File: src/rtl/maxnet_pkg.sv
// Shared FSM state type, IEEE-754 single-precision field constants and lane
// addressing helper for the Maxnet controller.
package maxnet_pkg;

   localparam int unsigned FP_W = 32;
   localparam int unsigned SIGN_BIT = FP_W - 1;
   localparam logic [FP_W-1:0] EXP_MASK  = 32'h7F80_0000;
   localparam logic [FP_W-1:0] MANT_MASK = 32'h007F_FFFF;

   typedef enum logic [2:0] {
      ST_IDLE  = 3'd0,
      ST_LOAD  = 3'd1,
      ST_MUL   = 3'd2,
      ST_ADD1  = 3'd3,
      ST_ADD2  = 3'd4,
      ST_CHECK = 3'd5,
      ST_DONE  = 3'd6
   } state_e;

   function automatic int unsigned lane_lsb(input int unsigned lane, input int unsigned width);
      return lane * width;
   endfunction

endpackage

File: src/rtl/maxnet_controller_relu.sv
// Combinational ReLU on one single-precision word: negatives and NaNs become +0.
module fp_relu_clamp
   import maxnet_pkg::*;
(
   input  logic [FP_W-1:0] v_i,
   output logic [FP_W-1:0] r_o
);

   logic is_nan_s;

   // +inf has a zero mantissa and therefore passes through unchanged.
   always_comb begin
      is_nan_s = ((v_i & EXP_MASK) == EXP_MASK) && ((v_i & MANT_MASK) != {FP_W{1'b0}});
      if (v_i[SIGN_BIT] || is_nan_s) begin
         r_o = {FP_W{1'b0}};
      end else begin
         r_o = v_i;
      end
   end

endmodule

File: src/rtl/maxnet_controller.sv
// Maxnet iteration sequencer: owns the activation registers, pulses the PU
// stage loads, writes back clamped results and reports the surviving lane.
module maxnet_controller
   import maxnet_pkg::*;
#(
   parameter int XLEN      = 32,
   parameter int N         = 4,
   parameter int MAX_ITER  = 255,
   parameter int ITER_W    = 8,
   parameter int STAGE_CYC = 1,
   localparam int WIN_W    = (N > 1) ? $clog2(N) : 1
) (
   input  logic                clk,
   input  logic                rst,
   input  logic                start,
   input  logic [N*XLEN-1:0]   x_in,
   input  logic [N*XLEN-1:0]   pu_result,
   output logic [N*XLEN-1:0]   x_out,
   output logic                l1,
   output logic                l2,
   output logic                l3,
   output logic                busy,
   output logic                done,
   output logic                converged,
   output logic [WIN_W-1:0]    winner,
   output logic [ITER_W-1:0]   iter_count
);

   localparam int CNT_W = $clog2(N + 1);
   localparam logic [3:0] STG_LAST = 4'(STAGE_CYC - 1);
   localparam logic [ITER_W-1:0] ITER_CAP = ITER_W'(MAX_ITER);

   state_e              state_q;
   logic [3:0]          stg_q;
   logic [N*XLEN-1:0]   x_out_q;
   logic                l1_q, l2_q, l3_q, busy_q, done_q, converged_q;
   logic [WIN_W-1:0]    winner_q;
   logic [ITER_W-1:0]   iter_q;

   logic [N*XLEN-1:0]   load_relu_s;
   logic [N*XLEN-1:0]   wb_relu_s;
   logic [N-1:0]        nz_vec_s;
   logic [CNT_W-1:0]    nz_cnt_s;
   logic [WIN_W-1:0]    win_s;
   logic [3:0]          stg_nxt_s;

   for (genvar g = 0; g < N; g++) begin : g_lane
      fp_relu_clamp u_load_relu (
         .v_i (x_in[lane_lsb(g, XLEN) +: XLEN]),
         .r_o (load_relu_s[lane_lsb(g, XLEN) +: XLEN])
      );
      fp_relu_clamp u_wb_relu (
         .v_i (pu_result[lane_lsb(g, XLEN) +: XLEN]),
         .r_o (wb_relu_s[lane_lsb(g, XLEN) +: XLEN])
      );
      // Sign bit ignored so that -0 counts as zero.
      assign nz_vec_s[g] = (x_out_q[lane_lsb(g, XLEN) +: XLEN-1] != {(XLEN-1){1'b0}});
   end

   assign stg_nxt_s = stg_q + 4'd1;

   // Nonzero lane count and lowest-index nonzero lane (scanned high to low).
   always_comb begin
      nz_cnt_s = {CNT_W{1'b0}};
      win_s    = {WIN_W{1'b0}};
      for (int i = N - 1; i >= 0; i--) begin
         nz_cnt_s = nz_cnt_s + {{(CNT_W-1){1'b0}}, nz_vec_s[i]};
         win_s    = nz_vec_s[i] ? WIN_W'(i) : win_s;
      end
   end

   // Sequencer; each strobe is registered so it is high during the final cycle of its stage.
   always_ff @(posedge clk or negedge rst) begin
      if (!rst) begin
         state_q     <= ST_IDLE;
         stg_q       <= 4'd0;
         x_out_q     <= {(N*XLEN){1'b0}};
         l1_q        <= 1'b0;
         l2_q        <= 1'b0;
         l3_q        <= 1'b0;
         busy_q      <= 1'b0;
         done_q      <= 1'b0;
         converged_q <= 1'b0;
         winner_q    <= {WIN_W{1'b0}};
         iter_q      <= {ITER_W{1'b0}};
      end else begin
         l1_q   <= 1'b0;
         l2_q   <= 1'b0;
         l3_q   <= 1'b0;
         done_q <= 1'b0;
         case (state_q)
            ST_IDLE: begin
               if (start) begin
                  state_q     <= ST_LOAD;
                  busy_q      <= 1'b1;
                  converged_q <= 1'b0;
                  winner_q    <= {WIN_W{1'b0}};
                  iter_q      <= {ITER_W{1'b0}};
               end
            end
            ST_LOAD: begin
               x_out_q <= load_relu_s;
               state_q <= ST_MUL;
               stg_q   <= 4'd0;
               l1_q    <= (STG_LAST == 4'd0);
            end
            ST_MUL: begin
               if (stg_q == STG_LAST) begin
                  state_q <= ST_ADD1;
                  stg_q   <= 4'd0;
                  l2_q    <= (STG_LAST == 4'd0);
               end else begin
                  stg_q <= stg_nxt_s;
                  l1_q  <= (stg_nxt_s == STG_LAST);
               end
            end
            ST_ADD1: begin
               if (stg_q == STG_LAST) begin
                  state_q <= ST_ADD2;
                  stg_q   <= 4'd0;
                  l3_q    <= (STG_LAST == 4'd0);
               end else begin
                  stg_q <= stg_nxt_s;
                  l2_q  <= (stg_nxt_s == STG_LAST);
               end
            end
            ST_ADD2: begin
               if (stg_q == STG_LAST) begin
                  x_out_q <= wb_relu_s;
                  iter_q  <= iter_q + {{(ITER_W-1){1'b0}}, 1'b1};
                  state_q <= ST_CHECK;
                  stg_q   <= 4'd0;
               end else begin
                  stg_q <= stg_nxt_s;
                  l3_q  <= (stg_nxt_s == STG_LAST);
               end
            end
            ST_CHECK: begin
               if (nz_cnt_s <= CNT_W'(1)) begin
                  state_q     <= ST_DONE;
                  done_q      <= 1'b1;
                  converged_q <= 1'b1;
                  winner_q    <= win_s;
               end else if (iter_q == ITER_CAP) begin
                  state_q     <= ST_DONE;
                  done_q      <= 1'b1;
                  converged_q <= 1'b0;
                  winner_q    <= win_s;
               end else begin
                  state_q <= ST_MUL;
                  stg_q   <= 4'd0;
                  l1_q    <= (STG_LAST == 4'd0);
               end
            end
            ST_DONE: begin
               state_q <= ST_IDLE;
               busy_q  <= 1'b0;
            end
            default: begin
               state_q <= ST_IDLE;
               busy_q  <= 1'b0;
            end
         endcase
      end
   end

   assign x_out      = x_out_q;
   assign l1         = l1_q;
   assign l2         = l2_q;
   assign l3         = l3_q;
   assign busy       = busy_q;
   assign done       = done_q;
   assign converged  = converged_q;
   assign winner     = winner_q;
   assign iter_count = iter_q;

endmodule
File: config.mk
export PLATFORM = asap7
export DESIGN_NAME = maxnet_controller
export DESIGN_NICKNAME = d
export VERILOG_FILES = /design/src/rtl/maxnet_pkg.sv /design/src/rtl/maxnet_controller_relu.sv /design/src/rtl/maxnet_controller.sv
export SDC_FILE = /design/constraint.sdc
export NUM_CORES = 1
export LEC_CHECK = 0
export BUFFER_PORTS_ARGS = -buffer_cell BUFx4_ASAP7_75t_R
export CAP_MARGIN = 20
export CORE_ASPECT_RATIO = 1.25
export CORE_MARGIN = 0.75
export CORE_UTILIZATION = 50
export CORNER = TC
export DETAILED_ROUTE_END_ITERATION = 8
export PLACE_DENSITY = 0.84
export SETUP_SLACK_MARGIN = 20.0
export SYNTH_ARGS = -nofsm -noshare
export SYNTH_HDL_FRONTEND = slang
export SYNTH_SLANG_ARGS = --single-unit
File: constraint.sdc
# times in ps, capacitances in fF
create_clock -name clk -period 900 [get_ports clk]
set_input_delay 45 -clock clk [delete_from_list [all_inputs] [get_ports clk]]
set_output_delay 45 -clock clk [all_outputs]
set_load 10 [all_outputs]
# Yosys cells after proc, flatten, opt, wreduce, memory -nomap -nowiden
# Index checks and enable logic that the tools add are counted.
[totals]
ff_bits = 151
in_bits = 259
output_inout_bits = 144
word_cells = 130
[classes]
add_sub_neg = 5
magnitude_cmp = 1
n_eq_ne = 21
mux = 48
n_bitwise = 1
reduce_logical = 43
[ops]
columns = ["operator", "count"]
rows = [
  ["$mux W32", 8],
  ["$pmux W128 S2", 1],
  ["$reduce_bool A32 Y1", 8],
  ["$mux W128", 1],
  ["$reduce_bool A31 Y1", 4],
  ["$eq A8 B8 Y1 const B", 9],
  ["$mux W3", 6],
  ["$pmux W3 S6", 1],
  ["$mux W8", 2],
  ["$pmux W8 S2", 1],
  ["$mux W2", 7],
  ["$mux W4", 3],
  ["$ne A2 B2 Y1 const B", 6],
  ["$pmux W4 S3", 1],
  ["$mux W1", 11],
  ["$reduce_and A3 Y1", 3],
  ["$add A8 B1 Y8 const B", 1],
  ["$logic_and A1 B1 Y1", 8],
  ["$logic_not A4 Y1", 2],
  ["$logic_or A1 B1 Y1", 8],
  ["$pmux W1 S2", 4],
  ["$eq A3 B2 Y1 const B", 2],
  ["$eq A3 B3 Y1 const B", 2],
  ["$reduce_bool A2 Y1", 3],
  ["16 further kinds", 17],
]

# Longest topological paths before layout
# Gate-level depths: netlist of run 1.
[logic_depth]
ltp_word = 8
ltp_mapped = 8
ltp_nobuf = 6

# Hierarchy
# A second synthesis of run 1 with hierarchy kept.
[unflattened]
hier_cells = 1505
area_unflattened_um2 = 177.497
[by_module_without_submodules]
columns = ["mod", "instances", "cells_each", "area_per_inst_um2", "seq_area_each_um2"]
rows = [
  ["maxnet_controller", 1, 1089, 136.440, 57.241],
  ["fp_relu_clamp", 8, 52, 5.132, 0.000],
]

# Worst setup path before layout of run 1
# No wires, ideal clock.
[synth_timing]
path_kind = "register to register"
from = "register iter_q[4] (netlist: iter_count[4])"
to = "register winner_q[0] (netlist: winner[0])"
setup_ps = 19.0
arrival_ps = 283.1
t_required_ps = 881.0
slack_ps = 598.0
stages_incl_launch_ff = 7
n_path_buf = 0
period_less_slack_ps = 302.0
path_cell_list = "DFFASRHQNx1 -> OR5x1 -> OR4x1 -> NAND2x1 -> AO31x2 -> OA31x2 -> AO211x2"
[synth_via]
elab_chain_cells = 3
[synth_lines]
columns = ["item", "line", "rtl"]
rows = [
  ["from (decl)", "maxnet_controller.sv:38", "logic [ITER_W-1:0] iter_q;"],
  ["from (signal assigned)", "maxnet_controller.sv:85", "iter_q <= {ITER_W{1'b0}};"],
  ["from (signal assigned)", "maxnet_controller.sv:98", "iter_q <= {ITER_W{1'b0}};"],
  ["from (signal assigned)", "maxnet_controller.sv:130", "iter_q <= iter_q + {{(ITER_W-1){1'b0}}, 1'b1};"],
  ["$eq A8 B8 Y1", "maxnet_controller.sv:144", "end else if (iter_q == ITER_CAP) begin"],
  ["$ne A3 B3 Y1 (no source line)", "n/a", ""],
  ["$reduce_and A3 Y1 (no source line)", "n/a", ""],
  ["to (signal assigned)", "maxnet_controller.sv:97", "winner_q <= {WIN_W{1'b0}};"],
  ["to (signal assigned)", "maxnet_controller.sv:143", "winner_q <= win_s;"],
  ["to (signal assigned)", "maxnet_controller.sv:148", "winner_q <= win_s;"],
  ["to (decl)", "maxnet_controller.sv:37", "logic [WIN_W-1:0] winner_q;"],
]
# No other way between the ends.
# A chain may end at the register's enable or synchronous reset.

# Worst setup path in the final report of run 1
[layout_timing]
from = "register stg_q[0]"
to = "register x_out_q[4] (netlist: x_out[4])"
[layout_via]
elab_chain_cells = 3
[layout_lines]
columns = ["item", "line", "rtl"]
rows = [
  ["from (decl)", "maxnet_controller.sv:34", "logic [3:0] stg_q;"],
  ["from (signal assigned)", "maxnet_controller.sv:113", "stg_q <= stg_nxt_s;"],
  ["from (signal assigned)", "maxnet_controller.sv:123", "stg_q <= stg_nxt_s;"],
  ["from (signal assigned)", "maxnet_controller.sv:134", "stg_q <= stg_nxt_s;"],
  ["$logic_not A4 Y1", "maxnet_controller.sv:128", "if (stg_q == STG_LAST) begin"],
  ["$ne A2 B2 Y1 (no source line)", "n/a", ""],
  ["$reduce_and A2 Y1 (no source line)", "n/a", ""],
  ["to (signal assigned)", "maxnet_controller.sv:77", "x_out_q <= {(N*XLEN){1'b0}};"],
  ["to (signal assigned)", "maxnet_controller.sv:102", "x_out_q <= load_relu_s;"],
  ["to (signal assigned)", "maxnet_controller.sv:129", "x_out_q <= wb_relu_s;"],
  ["to (decl)", "maxnet_controller.sv:35", "logic [N*XLEN-1:0] x_out_q;"],
]
# No other way between the ends.

==> results of run 1 <==
==> logic make-up after synthesis <==
kind of cell | after synthesis | share of synthesized area [%]
AOI/OAI and AO/OA | 312 | 30.5
buffers and inverters | 212 | 9.46
and+or+nand+nor | 209 | 16.1
DFF | 147 | 43.7
other | 2 | 0.0686
adders and majority gates | 1 | 0.103
==> synthesized netlist by cell type <==
cell,count
AO21x1,20
NAND2x1,26
AO221x1,126
AO22x1,1
AND4x1,43
OR4x1,38
OAI21x1,4
AO31x2,3
NOR2x2,1
TIELOx1,1
BUFx2,46
OA31x2,3
AO32x1,6
OR3x1,17
OR2x2,6
AND3x1,18
AO211x2,2
DFFASRHQNx1,147
NAND3x1,1
INVx1,149
OR5x1,19
AOI21x1,4
AND5x1,8
BUFx6f,12
OA211x2,1
AOI211x1,8
AND2x2,25
NOR3x1,2
TIEHIx1,1
OA21x2,134
MAJx2,1
NOR2x1,5
BUFx3,5
==> what timing repair did <==
action,4_1_cts,5_1_grt
hold buffers,2,4
resized for setup,0,0
endpoints found under the hold margin,17,8
==> cells in the final DEF (no fill, tap or decap) <==
| cell type | Yosys | routed |
|---|---|---|
| AO211x2 | 2 | 2 |
| OA211x2 | 1 | 1 |
| NAND2x1 | 26 | 26 |
| DFFASRHQNx1 | 147 | 147 |
| AO31x2 | 3 | 3 |
| BUFx3 | 5 | 5 |
| AND2x2 | 25 | 25 |
| OR5x1 | 19 | 19 |
| AOI21x1 | 4 | 4 |
| OA21x2 | 134 | 134 |
| NOR2x2 | 1 | 1 |
| TIEHIx1 | 1 | 147 |
| AO22x1 | 1 | 1 |
| INVx5 | 0 | 1 |
| BUFx2 | 46 | 7 |
| NOR2x1 | 5 | 5 |
| NAND3x1 | 1 | 1 |
| INVx4 | 0 | 1 |
| OR2x2 | 6 | 6 |
| TIELOx1 | 1 | 4 |
| INVx1 | 149 | 149 |
| AO32x1 | 6 | 6 |
| OA31x2 | 3 | 3 |
| OR3x1 | 17 | 17 |
| INVx3 | 0 | 2 |
| BUFx8 | 0 | 6 |
| AND3x1 | 18 | 18 |
| AND5x1 | 8 | 8 |
| BUFx10 | 0 | 18 |
| NOR3x1 | 2 | 2 |
| AO21x1 | 20 | 20 |
| AND4x1 | 43 | 43 |
| AO221x1 | 126 | 126 |
| OAI21x1 | 4 | 4 |
| INVx6 | 0 | 1 |
| AOI211x1 | 8 | 8 |
| MAJx2 | 1 | 1 |
| OR4x1 | 38 | 38 |
| BUFx4 | 0 | 399 |
==> final cells by class <==
class                           count  area (µm²)  area share, %
Tie cell                          151        6.60           3.69
Multi-Input combinational cell    522        59.6           33.3
Tap cell                          130        3.79           2.12
Clock inverter                      5       0.452          0.252
Clock buffer                       26        4.90           2.74
Timing Repair Buffer              409        41.5           23.2
Inverter                          149        6.52           3.64
Sequential cell                   147        55.7           31.1
==> layer usage <==
| layer | up-vias | global-route usage [%] | share of wire (%) |
|---|---|---|---|
| M6 | 0 | 0 | 0.027 |
| M4 | 330 | 6.83 | 15 |
| M7 | - | 0 | 0 |
| M3 | 1256 | 30.2 | 49 |
| M5 | 4 | 6.87 | 8.5 |
| M1 | 4198 | - | - |
| M2 | 6212 | 28.9 | 28 |
==> metrics by stage <==
step                      area, µm²  power (mW)  instances
final                           179        1.55       1539
after floorplan                 134        1.13       1032
after detailed placement        173        1.37       1502
after global routing            179        1.59       1539
after CTS                       179        1.55       1535
after global placement          173        1.36       1502
==> worst max-delay path: stages, from the launching register on <==
cell and delay, ps:
DFFASRHQNx1 72, AND4x1 83, AND3x1 41, OA21x2 99
BUFx3 86, OA21x2 49
==> worst max-delay path by stage <==
stage | from | endpoint | slack [ps] | cells after the start
floorplan | iter_count[4] | winner[0] | 598 | 6
CTS | stg_q[0] | x_out[25] | 415 | 5
global placement | stg_q[0] | x_out[21] | 417 | 5
detailed placement | stg_q[0] | x_out[4] | 416 | 5
finish | stg_q[0] | x_out[4] | 400 | 5
global route | stg_q[0] | x_out[4] | 389 | 5
==> sequential cells by signal, summed over array words and instances (netlist names), 2 cells and up <==
name and flops:
stg_q 4, x_out 124, state_q 3, winner 2
iter_count 8
==> power by group through the flow <==
stage          clock network (mW)  logic [mW]  registers [mW]
2_1_floorplan                   0       0.745           0.382
3_3_place_gp                    0       0.964           0.395
3_5_place_dp                    0       0.968           0.397
4_1_cts                     0.188       0.971           0.393
5_1_grt                     0.194       0.999           0.399
6_report                    0.187       0.973           0.394
==> results.sh, run 1 <==
export IMPL_fmax_ghz=2.00
export IMPL_cp_max_fo=63
export IMPL_cts_path_max_buffers=2
export IMPL_cts_tree="done"
export IMPL_vias=12000
export IMPL_ys_ff_latch=147
export IMPL_p_int_uw=828
export IMPL_cts_root_buffer="BUFx4"
export IMPL_drt_iter0_markers=444
export IMPL_finalClockSkew_ps=6.45
export IMPL_synth_cell_types=33
export IMPL_fin_crit_ps=500
export IMPL_yosysWarnings=1
export IMPL_holdCritPathClass="in2async"
export IMPL_hold_violations=0
export IMPL_cts_buffers=17
export IMPL_syn2layout_area_growth_pct=40.5
export IMPL_rsz0062_at_grt="false"
export IMPL_dp_hpwl_um=3050
export IMPL_routed_via_density=7.80
export IMPL_r2r_slack_ps=400
export IMPL_worstSetupPathType="reg2reg"
export IMPL_pwr_density_cell_nw_per_um2=8680
export IMPL_drt_wl_total_um=3770
export IMPL_wl_m2_um=1050
export IMPL_initial_utilization_pct=50.9
export IMPL_port_buffers=398
export IMPL_die_x_um=15.8
export IMPL_syn_inst=883
export IMPL_grt_ovfl_total=0
export IMPL_syn_area_per_cell_um2=0.144
export IMPL_ant_nets=0
export IMPL_reg2reg_from="stg_q[0]"
export IMPL_worst_pin_slew_ps=285
export IMPL_dp_slack_ps=416
export IMPL_seq_area_frac_synth_pct=43.7
export IMPL_r2r_end="x_out[4]"
export IMPL_synth_area_top_cells="DFFASRHQNx1, AO221x1, OA21x2, INVx1, AND4x1"
export IMPL_core_area_um2=250
export IMPL_die_area_um2=305
export IMPL_setup_violations=0
export IMPL_p_switching_uw=725
export IMPL_diodes=0
export IMPL_drc_errors=0
export IMPL_cts_setup_buffers=0
export IMPL_slew_violations=0
export IMPL_reg2reg_depth=5
export IMPL_whs_ps=6.31
export IMPL_min_period_over_period_pct=55.5
export IMPL_drtPass1Iterations=4
export IMPL_max_slew_margin_pct=10.9
export IMPL_final_util_pct=71.6
export IMPL_grt_first_pass_wirelength_um=5600
export IMPL_ir_drop_uv=2600
export IMPL_seqPwrFrac_pct=25.3
export IMPL_power_leakage_nw=134
export IMPL_crit_arrival_ps=563
export IMPL_clkPwrFrac_pct=12.0
export IMPL_drive_gt1_share_pct=43.7
export IMPL_fin_nets=1656
export IMPL_endpoint_kind="register"
export IMPL_cap_violations=0
export IMPL_syn_area_um2=127
export IMPL_finalSetupTns_ps=0
export IMPL_num_fill_cells=1281
export IMPL_grt_pass1_vias=11171
export IMPL_cts_clk_slew_worst_paths_ps=15
export IMPL_wl_per_cell_um=2.45
export IMPL_start_kind="register"
export IMPL_grt_max_degree=75
export IMPL_required_ps=963
export IMPL_fp_row_count=65
export IMPL_yosysTopAreaCell="DFFASRHQNx1"
export IMPL_ios=403
export IMPL_combPwrFrac_pct=62.6
export IMPL_yosysTopAreaCellShare_pct=43.7
export IMPL_clock_latency_ps=86
export IMPL_clkSinkCount=147
export IMPL_gp_congestion=0.677
export IMPL_setup_slack_ps=400
export IMPL_outcome="finished clean"
export IMPL_dr_wl_m4_um=562
export IMPL_switching_share_pct=46.7
export IMPL_wl_m3_um=1840
export IMPL_htreeDepth=4
export IMPL_grt_usage_pct=14.8
export IMPL_die_height_um=19.3
Note: power is estimated with default switching activity, not from simulation.
==> run 2, diff against run 1 <==
==> constraint.sdc (replaced) <==
# times in ps, capacitances in fF
create_clock -name clk -period 500 [get_ports clk]
set_input_delay 25 -clock clk [delete_from_list [all_inputs] [get_ports clk]]
set_output_delay 25 -clock clk [all_outputs]
set_load 10 [all_outputs]
==> run 2 against run 1 <==
Effect of this change:
- via count rose by 10%
- clock skew is 0.22 ps lower
- largest power group unchanged
- fmax is 24% higher
- largest cell class is now buffers
- power is 89% higher
==> results.sh, run 2 (synthesis gave the netlist of run 1 again) <==
export IMPL_cts_root_buffer="BUFx4"
export IMPL_grt_max_degree=88
export IMPL_setup_slack_ps=96.3
export IMPL_worst_pin_slew_ps=204
export IMPL_setup_violations=0
export IMPL_routed_via_density=7.39
export IMPL_power_leakage_nw=157
export IMPL_pwr_density_cell_nw_per_um2=14800
export IMPL_dp_slack_ps=128
export IMPL_max_slew_margin_pct=36.2
export IMPL_p_int_mw=1.58
export IMPL_crit_chain="NAND2x1, OR2x2, AOI211x1, BUFx3, AO221x1, BUFx2, OA21x2"
export IMPL_rsz0062_at_grt="false"
export IMPL_die_x_um=15.8
export IMPL_layout_cells_non_filler=1795
export IMPL_place_area_um2=174
export IMPL_finalSetupTns_ps=0
export IMPL_crit_cells=7
export IMPL_holdCritPathClass="in2reg"
export IMPL_gp_congestion=0.674
export IMPL_drt_wl_total_um=4130
export IMPL_start_kind="register"
export IMPL_layout_common_cells="BUFx4, BUFx2, INVx1"
export IMPL_cts_setup_buffers=0
export IMPL_fmax_ghz=2.48
export IMPL_vias=13257
export IMPL_ant_nets=0
export IMPL_crit_arrival_ps=468
export IMPL_grt_pass1_vias=12701
export IMPL_p_switching_mw=1.36
export IMPL_slew_violations=0
export IMPL_worstSetupPathType="reg2reg"
export IMPL_cts_clk_slew_worst_paths_ps=18
export IMPL_fp_row_count=65
export IMPL_seqPwrFrac_pct=24.1
export IMPL_drtPass1Iterations=7
export IMPL_hold_violations=0
export IMPL_initial_utilization_pct=50.9
export IMPL_wl_per_cell_um=2.30
export IMPL_fin_nets=1912
export IMPL_syn2layout_area_growth_pct=55.3
export IMPL_grt_usage_pct=16.2
export IMPL_ios=403
export IMPL_dp_hpwl_um=3060
export IMPL_outcome="finished clean"
export IMPL_startpoint="state_q[1]"
export IMPL_grt_first_pass_wirelength_um=6260
export IMPL_layout_commonest_cell="BUFx4"
export IMPL_reg2reg_from="state_q[1]"
export IMPL_path_delay_family="compound AO/OA/AOI/OAI gates"
export IMPL_finalClockSkew_ps=6.22
export IMPL_cp_slowest_cell="DFFASRHQNx1"
export IMPL_cts_hold_buffers=251
export IMPL_ir_drop_uv=5710
export IMPL_reg2reg_depth=7
export IMPL_crit_path_max_incr_delay_ps=98
export IMPL_die_area_um2=305
export IMPL_min_delay_start="x_in[14]"
export IMPL_post_place_cells=1512
export IMPL_fin_crit_ps=404
export IMPL_diodes=0
export IMPL_drt_iter0_markers=362
export IMPL_largest_register_ff_count=124
export IMPL_die_height_um=19.3
export IMPL_cap_violations=0
export IMPL_finalInstanceArea_um2=198
export IMPL_drc_errors=0
export IMPL_cts_buffers=17
export IMPL_clkSinkCount=147
export IMPL_drive_gt1_share_pct=52.4
export IMPL_whs_ps=5.59
export IMPL_critical_path_buf_inv_count=2
export IMPL_clock_latency_ps=85
export IMPL_core_area_um2=250
export IMPL_min_period_over_period_pct=80.7
export IMPL_grt_ovfl_total=0
export IMPL_cts_tree="done"
export IMPL_port_buffers=398
export IMPL_cp_max_fo=16
export IMPL_endpoint_kind="register"
export IMPL_required_ps=564
export IMPL_htreeDepth=4
export IMPL_whs_path_depth=4
export IMPL_cts_path_max_buffers=2
export IMPL_combPwrFrac_pct=65.2
export IMPL_clkPwrFrac_pct=10.6
export IMPL_switching_share_pct=46.3
run 2: cell count changes in the layout (fill, tap and decap cells not counted):
| cell | delta |
|---|---|
| INVx3 | +2 |
| CKINVDCx5p33 | +1 |
| BUFx10 | +1 |
| INVx6 | +1 |
| BUFx3 | +7 |
| INVx4 | +1 |
| BUFx6f | +1 |
| BUFx2 | +246 |
| BUFx8 | -4 |
run 2: power by group through the flow:
stage                     sequential (mW)  clock [mW]  combinational, mW
after detailed placement            0.713           0               1.75
after global routing                0.719       0.324               1.96
after global placement              0.709           0               1.74
after floorplan                     0.687           0               1.34
after CTS                           0.706       0.311               1.90
final                               0.708       0.312               1.91
run 2: stage by stage:
| stage | power, mW | util [%] |
|---|---|---|
| after floorplan | 2.03 | - |
| after global placement | 2.45 | 69.7 |
| after detailed placement | 2.46 | 69.7 |
| after CTS | 2.92 | 79.1 |
| after global routing | 3.01 | 79.1 |
| final | 2.93 | 79.1 |
run 2: worst min-delay path, cell delays in order:
cell and delay, ps:
BUFx4 22, AO221x1 25, BUFx2 18, OA21x2 15
run 2: per-layer routing:
metal  routed length (µm)  GRT usage [%]  share of wire [%]  vias to the layer above
M1                      -              -                  -                     4710
M2                   1120           32.1                 27                     6712
M3                   2070           34.6                 50                     1491
M4                    655           6.67                 16                      340
M5                    289           5.95                7.0                        4
M6                      0              0                  0                        0
M7                      0              0                  0                        -
run 2: final timing paths:
| kind | to | slack (ps) |
|---|---|---|
| worst max register to register | x_out[118] | 96 |
| min in group asynchronous | x_out[103] | 13 |
| worst min-delay path | x_out[14] | 6 |
| worst max-delay path | x_out[118] | 96 |
| worst min register to register | busy | 74 |
| max in group asynchronous | x_out[88] | 404 |
run 2: final cells by class:
| class | instances | area [µm²] |
|---|---|---|
| Timing Repair Buffer | 665 | 60.7 |
| Multi-Input combinational cell | 522 | 59.6 |
| Sequential cell | 147 | 55.7 |
| Fill cell | 1050 | 52.3 |
| Tie cell | 151 | 6.60 |
| Inverter | 149 | 6.52 |
| Clock buffer | 21 | 3.89 |
| Tap cell | 130 | 3.79 |
| Clock inverter | 10 | 1.12 |
==> run 3, diff against run 2 <==
==> constraint.sdc (replaced) <==
# times in ps, capacitances in fF
create_clock -name clk -period 380 [get_ports clk]
set_input_delay 19 -clock clk [delete_from_list [all_inputs] [get_ports clk]]
set_output_delay 19 -clock clk [all_outputs]
set_load 10 [all_outputs]
==> run 3 against run 2 <==
Effect of this change:
- critical path depth grew 1
- first-iteration DRC count grew 95%
- final cell count grew 12%
- combinational power grew 32%
- clock power grew 39%
- register-to-register slack lost 77 ps
- count of clock-buffer cells in the layout grew 3
- wire length grew 36%
- sequential power grew 33%
- power grew 33%
- hold slack lost 4.1 ps
- critical endpoint is now x_out[1]
==> results.sh, run 3 (synthesis gave the netlist of run 1 again) <==
export IMPL_finalInstanceArea_um2=213
export IMPL_ios=403
export IMPL_gp_congestion=0.665
export IMPL_totalPowerFinal_mw=3.91
export IMPL_power_leakage_nw=169
export IMPL_cts_tree="done"
export IMPL_setup_slack_ps=19.4
export IMPL_drt_iter0_markers=707
export IMPL_dp_slack_ps=35.3
export IMPL_vias=15682
export IMPL_port_buffers=398
export IMPL_p_switching_mw=1.85
export IMPL_fmax_ghz=2.77
export IMPL_rsz0062_at_grt="false"
export IMPL_drc_errors=0
export IMPL_setup_violations=0
export IMPL_wl_m3_um=2780
export IMPL_layout_common_cells="BUFx2, BUFx4, INVx1"
export IMPL_die_height_um=19.3
export IMPL_htreeDepth=4
export IMPL_die_area_um2=305
export IMPL_grt_max_degree=76
export IMPL_cts_root_buffer="BUFx4"
export IMPL_clkPwrFrac_pct=11.1
export IMPL_drive_gt1_share_pct=57.7
export IMPL_drtPass1Iterations=5
export IMPL_holdCritPathClass="in2reg"
export IMPL_ir_drop_uv=8670
export IMPL_layout_commonest_cell="BUFx2"
export IMPL_wl_per_cell_um=2.79
export IMPL_clkSinkCount=147
export IMPL_core_area_um2=250
export IMPL_cts_resized=0
export IMPL_wl_m2_um=1290
export IMPL_clock_latency_ps=86
export IMPL_grt_ovfl_total=0
export IMPL_whs_path_depth=4
export IMPL_whs_ps=1.53
export IMPL_initial_utilization_pct=50.9
export IMPL_cap_violations=0
export IMPL_largest_register_ff_count=124
export IMPL_post_place_cells=1517
export IMPL_hold_violations=0
export IMPL_dp_hpwl_um=3110
export IMPL_pwr_density_cell_nw_per_um2=18300
export IMPL_routed_via_density=7.82
export IMPL_worstSetupPathType="reg2reg"
export IMPL_ant_nets=0
export IMPL_grt_first_pass_wirelength_um=7010
export IMPL_seqPwrFrac_pct=24.1
export IMPL_switching_share_pct=47.5
export IMPL_die_x_um=15.8
export IMPL_slew_violations=0
export IMPL_finalClockSkew_ps=5.88
export IMPL_reg2reg_depth=8
export IMPL_outcome="finished clean"
export IMPL_min_period_over_period_pct=94.9
export IMPL_worst_pin_slew_ps=230
export IMPL_place_area_um2=175
export IMPL_cp_max_fo=75
export IMPL_endpoint_kind="register"
export IMPL_fin_crit_ps=361
export IMPL_cts_path_max_buffers=2
export IMPL_drt_wl_total_um=5600
export IMPL_cts_buffers=17
export IMPL_diodes=0
export IMPL_combPwrFrac_pct=64.8
export IMPL_p_int_mw=2.05
export IMPL_final_util_pct=85.3
export IMPL_layout_cells_non_filler=2006
export IMPL_finalSetupTns_ps=0
export IMPL_syn2layout_area_growth_pct=67.5
export IMPL_grt_usage_pct=18.5
export IMPL_grt_pass1_vias=13452
export IMPL_dr_wl_m4_um=1020
export IMPL_max_slew_margin_pct=28.1
export IMPL_required_ps=445
export IMPL_crit_arrival_ps=426
export IMPL_fin_nets=2123
export IMPL_start_kind="register"
export IMPL_num_fill_cells=839
export IMPL_cts_clk_slew_worst_paths_ps=16
export IMPL_fp_row_count=65
run 3: worst paths after layout:
path	end	start	slack (ps)
hold / removal	x_out[73]	x_in[73]	2
setup reg to reg	x_out[1]	state_q[0]	19
min in group asynchronous	x_out[46]	rst	18
setup / recovery	x_out[1]	state_q[0]	19
hold reg to reg	busy	busy	75
max in group asynchronous	state_q[0]	rst	267
run 3: worst max-delay path, stage by stage (launching register included):
cell	delay (ps)
DFFASRHQNx1	62
BUFx3	31
INVx1	21
AND2x2	27
OAI21x1	35
BUFx6f	45
AO221x1	44
BUFx2	20
OA21x2	22
run 3: power groups by stage:
stage                     sequential, mW  combinational, mW  clock [mW]
after global placement             0.926               2.30           0
final                              0.941               2.53       0.434
after global routing               0.947               2.57       0.444
after floorplan                    0.904               1.76           0
after CTS                          0.922               2.41       0.427
after detailed placement           0.931               2.31           0
run 3: cell type report:
cell class	count	area [µm²]	share of cell area [%]
repair buffers	876	76.1	35.7
multi-input cells	522	59.6	27.9
flip-flops and latches	147	55.7	26.1
clock buffers	24	4.55	2.13
tie cells	151	6.60	3.10
well taps	130	3.79	1.78
clock inverters	7	0.539	0.253
inverters	149	6.52	3.05
run 3: what timing repair did:
action                                  CTS  global route
setup buffers                             0             4
hold endpoints to repair                173            94
endpoints found under the setup margin    0            93
hold buffers                            311           143
run 3: layer usage:
layer	global-route usage, %	vias to the layer above	share of wire (%)
M6	0	0	0.036
M5	7.82	4	9.1
M4	7.79	537	18
M3	39.5	2334	50
M2	35.5	7675	23
M7	0	-	0
M1	-	5132	-
